$ cat src/rtl/uart_rx_ctrl.sv
`default_nettype none
// ============================================================================
// uart_rx_ctrl : UART receive sequencer (start detect, data/parity/stop sampling)
// Optional macro UART_RX_MAJORITY_EN selects 2-of-3 majority sampling.
// Revision: 1.0
// ============================================================================
module uart_rx_ctrl #(
  parameter int DATA_BITS  = 8,
  parameter int OVERSAMPLE = 16,
  parameter int PARITY_EN  = 1
) (
  input  logic                 clk,
  input  logic                 rst,
  input  logic                 baud_tick,
  input  logic                 rx_in,
  output logic                 sampled_bit,
  output logic                 data_shift_en,
  output logic                 parity_check_en,
  output logic                 stop_check_en,
  output logic [DATA_BITS-1:0] rx_data,
  output logic                 rx_done,
  output logic                 rx_busy,
  output logic                 false_start
);

  localparam int c_cnt_w = $clog2(OVERSAMPLE);
  localparam int c_bit_w = $clog2(DATA_BITS + 1);
`ifdef UART_RX_MAJORITY_EN
  localparam int c_maj_dly = 1;
`else
  localparam int c_maj_dly = 0;
`endif
  // Only START carries the majority offset; later states inherit it through
  // their delayed entry, so every sample stays exactly one bit period apart.
  localparam logic [c_cnt_w-1:0] c_term_start = c_cnt_w'(OVERSAMPLE / 2 - 1 + c_maj_dly);
  localparam logic [c_cnt_w-1:0] c_term_bit   = c_cnt_w'(OVERSAMPLE - 1);
  localparam logic [c_bit_w-1:0] c_last_bit   = c_bit_w'(DATA_BITS - 1);

  typedef enum logic [2:0] {
    S_IDLE   = 3'd0,
    S_START  = 3'd1,
    S_DATA   = 3'd2,
    S_PARITY = 3'd3,
    S_STOP   = 3'd4
  } state_t;

  state_t               r_state;
  state_t               w_next_state;
  logic [c_cnt_w-1:0]   r_tick_cnt;
  logic [c_bit_w-1:0]   r_bit_cnt;
  logic [DATA_BITS-1:0] r_shift;
  logic [c_cnt_w-1:0]   w_term;
  logic                 w_sample_pt;
  logic                 w_sample_val;
  logic                 w_shift_en;
  logic                 w_parity_en;
  logic                 w_stop_en;
  logic                 w_false_start;

`ifdef UART_RX_MAJORITY_EN
  logic r_hist_old;
  logic r_hist_new;

  always_ff @(posedge clk or negedge rst) begin
    if (!rst) begin
      r_hist_old <= 1'b1;
      r_hist_new <= 1'b1;
    end else if (baud_tick) begin
      r_hist_old <= r_hist_new;
      r_hist_new <= rx_in;
    end
  end

  assign w_sample_val = (r_hist_old & r_hist_new) | (r_hist_old & rx_in) | (r_hist_new & rx_in);
`else
  assign w_sample_val = rx_in;
`endif

  assign w_term      = (r_state == S_START) ? c_term_start : c_term_bit;
  assign w_sample_pt = baud_tick && (r_state != S_IDLE) && (r_tick_cnt == w_term);
  assign rx_busy     = (r_state != S_IDLE);

  always_ff @(posedge clk or negedge rst) begin
    if (!rst) begin
      r_state <= S_IDLE;
    end else begin
      r_state <= w_next_state;
    end
  end

  always_comb begin
    w_next_state  = r_state;
    w_shift_en    = 1'b0;
    w_parity_en   = 1'b0;
    w_stop_en     = 1'b0;
    w_false_start = 1'b0;
    case (r_state)
      S_IDLE: begin
        if (baud_tick && !rx_in) begin
          w_next_state = S_START;
        end
      end
      S_START: begin
        if (w_sample_pt) begin
          if (w_sample_val) begin
            w_next_state  = S_IDLE;
            w_false_start = 1'b1;
          end else begin
            w_next_state = S_DATA;
          end
        end
      end
      S_DATA: begin
        if (w_sample_pt) begin
          w_shift_en = 1'b1;
          if (r_bit_cnt == c_last_bit) begin
            w_next_state = (PARITY_EN != 0) ? S_PARITY : S_STOP;
          end
        end
      end
      S_PARITY: begin
        if (w_sample_pt) begin
          w_parity_en  = 1'b1;
          w_next_state = S_STOP;
        end
      end
      S_STOP: begin
        if (w_sample_pt) begin
          w_stop_en    = 1'b1;
          w_next_state = S_IDLE;
        end
      end
      default: begin
        w_next_state = S_IDLE;
      end
    endcase
  end

  // State changes only happen in IDLE or at a sample point, so clearing
  // there also covers every state transition.
  always_ff @(posedge clk or negedge rst) begin
    if (!rst) begin
      r_tick_cnt <= '0;
    end else if (baud_tick) begin
      if ((r_state == S_IDLE) || w_sample_pt) begin
        r_tick_cnt <= '0;
      end else begin
        r_tick_cnt <= r_tick_cnt + c_cnt_w'(1);
      end
    end
  end

  always_ff @(posedge clk or negedge rst) begin
    if (!rst) begin
      r_bit_cnt <= '0;
      r_shift   <= '0;
    end else begin
      if (r_state == S_START) begin
        r_bit_cnt <= '0;
      end else if (w_shift_en) begin
        r_bit_cnt <= r_bit_cnt + c_bit_w'(1);
      end
      if (w_shift_en) begin
        r_shift <= {w_sample_val, r_shift[DATA_BITS-1:1]};
      end
    end
  end

  always_ff @(posedge clk or negedge rst) begin
    if (!rst) begin
      sampled_bit     <= 1'b1;
      data_shift_en   <= 1'b0;
      parity_check_en <= 1'b0;
      stop_check_en   <= 1'b0;
      rx_done         <= 1'b0;
      false_start     <= 1'b0;
      rx_data         <= '0;
    end else begin
      if (w_sample_pt) begin
        sampled_bit <= w_sample_val;
      end
      data_shift_en   <= w_shift_en;
      parity_check_en <= w_parity_en;
      stop_check_en   <= w_stop_en;
      rx_done         <= w_stop_en;
      false_start     <= w_false_start;
      if (w_stop_en) begin
        rx_data <= r_shift;
      end
    end
  end

endmodule
`default_nettype wire
$ cat config.mk
export PLATFORM = asap7
export DESIGN_NAME = uart_rx_ctrl
export DESIGN_NICKNAME = d
export VERILOG_FILES = /design/src/rtl/uart_rx_ctrl.sv
export SDC_FILE = /design/constraint.sdc
export NUM_CORES = 1
export LEC_CHECK = 0
export BUFFER_PORTS_ARGS = -buffer_cell BUFx2_ASAP7_75t_R
export CORE_MARGIN = 1
export CORE_UTILIZATION = 51
export CORNER = WC
export CTS_BUF_LIST = BUFx4_ASAP7_75t_R
export DETAILED_ROUTE_END_ITERATION = 6
export PLACE_DENSITY = 0.82
export SLEW_MARGIN = 20
export SYNTH_ARGS = -nofsm -noshare
export SYNTH_HDL_FRONTEND = slang
export SYNTH_SLANG_ARGS = --single-unit
$ cat constraint.sdc
# times in ps, capacitances in fF
create_clock -name clk -period 870 [get_ports clk]
set_input_delay 43.5 -clock clk [delete_from_list [all_inputs] [get_ports clk]]
set_output_delay 43.5 -clock clk [all_outputs]
set_load 1 [all_outputs]
==> results.ini <==
[power]
p_int_mw=0.0601
combPwrFrac=0.283
power.density_nw_per_um2=3420
power_frac_clock=0.209
swShare=0.334
p_switching_mw=0.0303
pwr-share-seq=0.508
p_leak_nw=243
p_total_mw=0.0906
peakVddDrop_mv=0.682

[setup_path]
worstReg2RegStart=r_state[1]
cp.arrival_ps=486
cp.required_ps=919
path_class=reg -> reg
setup.worst_path.end=rx_data[1]
start_kind=flop
r2r_setup_slack_ps=432
worstSetupStartpoint=r_state[1]
cp-end-kind=flop
crit_fanout=17
r2r-end=rx_data[1]
rr_worst_depth=4

[detailed_routing]
ant_nets=0
wl_microns=342
drc=0
drt_pre_antenna_iters=2
viasPerCell=5.66
drtIter0Drc=34
wl_per_cell_microns=1.38
vias=1404

[clock_network]
numCtsBuffers=5
ctsHoldBuffers=0
clkLatencyLatePin_ps=76
ctsResizeCount=0
clockRootBuffer=BUFx4
clk_path_buf_depth=2
cts-htree-levels=2
path_clk_slew_ps=28
cts_tree=done
clock_sinks=32
cts_setup_buffers=0

[timing]
timing.fmax_mhz=2280
drv_slew=0
setup_tns_ps=0
hold_ws_ps=2.71
max_slew_margin=0.340
period_share=0.503
period_needed_ps=438
worst_pin_slew_ps=211
skew_ps=3.93
hold_violations=0
setup_viol=0
rsz0062_at_grt=false

[yosys]
syn_area_sq_um=22.6
synth-seq-cells=32
syn_area_per_cell_sq_um=0.150
synthCells=151
ys_types=32
yosysSeqAreaShare=0.536
ys.warnings.count=1

[global_routing]
grt_pass1_wl_microns=575
track_usage=0.0599
grt_overflow=0
grt_pass1_vias=1358
grt_max_degree=33

[floorplan]
die_area_sq_um=75.0
core_area_sq_um=42.7
initial_core_util=0.530
num_rows=24
pin_count=19
die_y_microns=8.66
die_w_microns=8.66

[worst_hold_path]
hold_path_class=in -> reg

[final_layout]
drive_gt1_frac=0.275
nets=204
layout_common_cells=DFFASRHQNx1 (32), TIEHIx1 (32), INVx1 (25)
fin_util=0.621
antenna_cells=0
area_delta_synth_final_pct=17.1

[job]
cap_viol_max_count=0

[placement]
place.gp.congestion=0.527
place_hpwl_microns=265
io_buffers=18

[outcome]
status=finished clean

[power by group through the flow]
stage,clock (mW),combinational (mW),sequential (mW)
2_1_floorplan,0,0.0234,0.0455
3_3_place_gp,0,0.0247,0.0463
3_5_place_dp,0,0.0254,0.0467
4_1_cts,0.0194,0.0256,0.0460
5_1_grt,0.0203,0.0269,0.0466
6_report,0.0189,0.0257,0.0460
[layer usage]
metal  track usage  vias to the layer above  wire length, microns
M2           0.122                      749                   120
M1               -                      555                     -
M5          0.0302                        0                    15
M4          0.0223                       19                    28
M7               0                        -                     0
M3           0.119                       81                   178
M6               0                        0                     0
[kinds of logic (layout without fill, tap and decap cells)]
logic type / Yosys count / after routing / share of synthesized area
simple gates: 50 / 50 / 0.205
buf+inv: 34 / 52 / 0.0928
other cells: 1 / 32 / 0.00193
compound gates: 32 / 32 / 0.150
flops: 32 / 32 / 0.536
xor+xnor: 2 / 2 / 0.0142
[area by class of cell]
class,instances,area [sq um]
Multi-Input combinational cell,84,8.35
Fill cell,211,16.2
Inverter,27,1.28
Tap cell,48,1.40
Clock buffer,5,0.510
Tie cell,32,1.40
Timing Repair Buffer,18,1.31
Sequential cell,32,12.1
Clock inverter,2,0.117
[state kept, by name, indices dropped and copies added, names as in the netlist]
name,count
false_start,1
rx_data,8
data_shift_en,1
sampled_bit,1
parity_check_en,1
r_tick_cnt,4
r_shift,8
rx_done,1
r_state,3
r_bit_cnt,4
[per-stage QoR]
stage                     setup WS [ps]  cell area, sq um  instances
after global placement              447              25.9        241
after global routing                415              26.5        248
after CTS                           432              26.5        248
final                               432              26.5        248
after detailed placement            434              25.9        241
after floorplan                     485              24.0        182
[worst max-delay path, stage by stage (launching register included)]
cell and delay [ps]:
DFFASRHQNx1 125, INVx1 56, OR3x1 60, NOR2x1 100, OA21x2 67
[worst min-delay path by stage]
stage,startpoint,end,slack [ps],cells after the start
after floorplan,rst,sampled_bit,0.7,0
after global placement,rx_in,r_shift[7],86,2
after detailed placement,rx_in,r_shift[7],87,2
after CTS,rx_in,r_shift[7],1,2
after global routing,rx_in,r_shift[7],0.05,2
final,rx_in,r_shift[7],3,2
[synth_stat cells, drive strengths merged]
library cell	n	share of area
AND2	8	0.031
AND3	8	0.031
AND4	2	0.0097
AND5	2	0.010
AO21	9	0.035
AO22	1	0.0058
AO32	2	0.010
AOI21	7	0.036
BUF	7	0.036
DFFASRHQN	32	0.54
INV	27	0.057
NAND2	12	0.046
NAND3	1	0.0071
NOR2	4	0.015
OA21	9	0.041
OA211	3	0.015
OAI22	1	0.0064
OR2	4	0.017
OR3	6	0.023
OR4	2	0.0090
OR5	1	0.0052
TIEHI	1	0.0019
XNOR2	1	0.0071
XOR2	1	0.0071
Power figures use the tool's default switching activity.
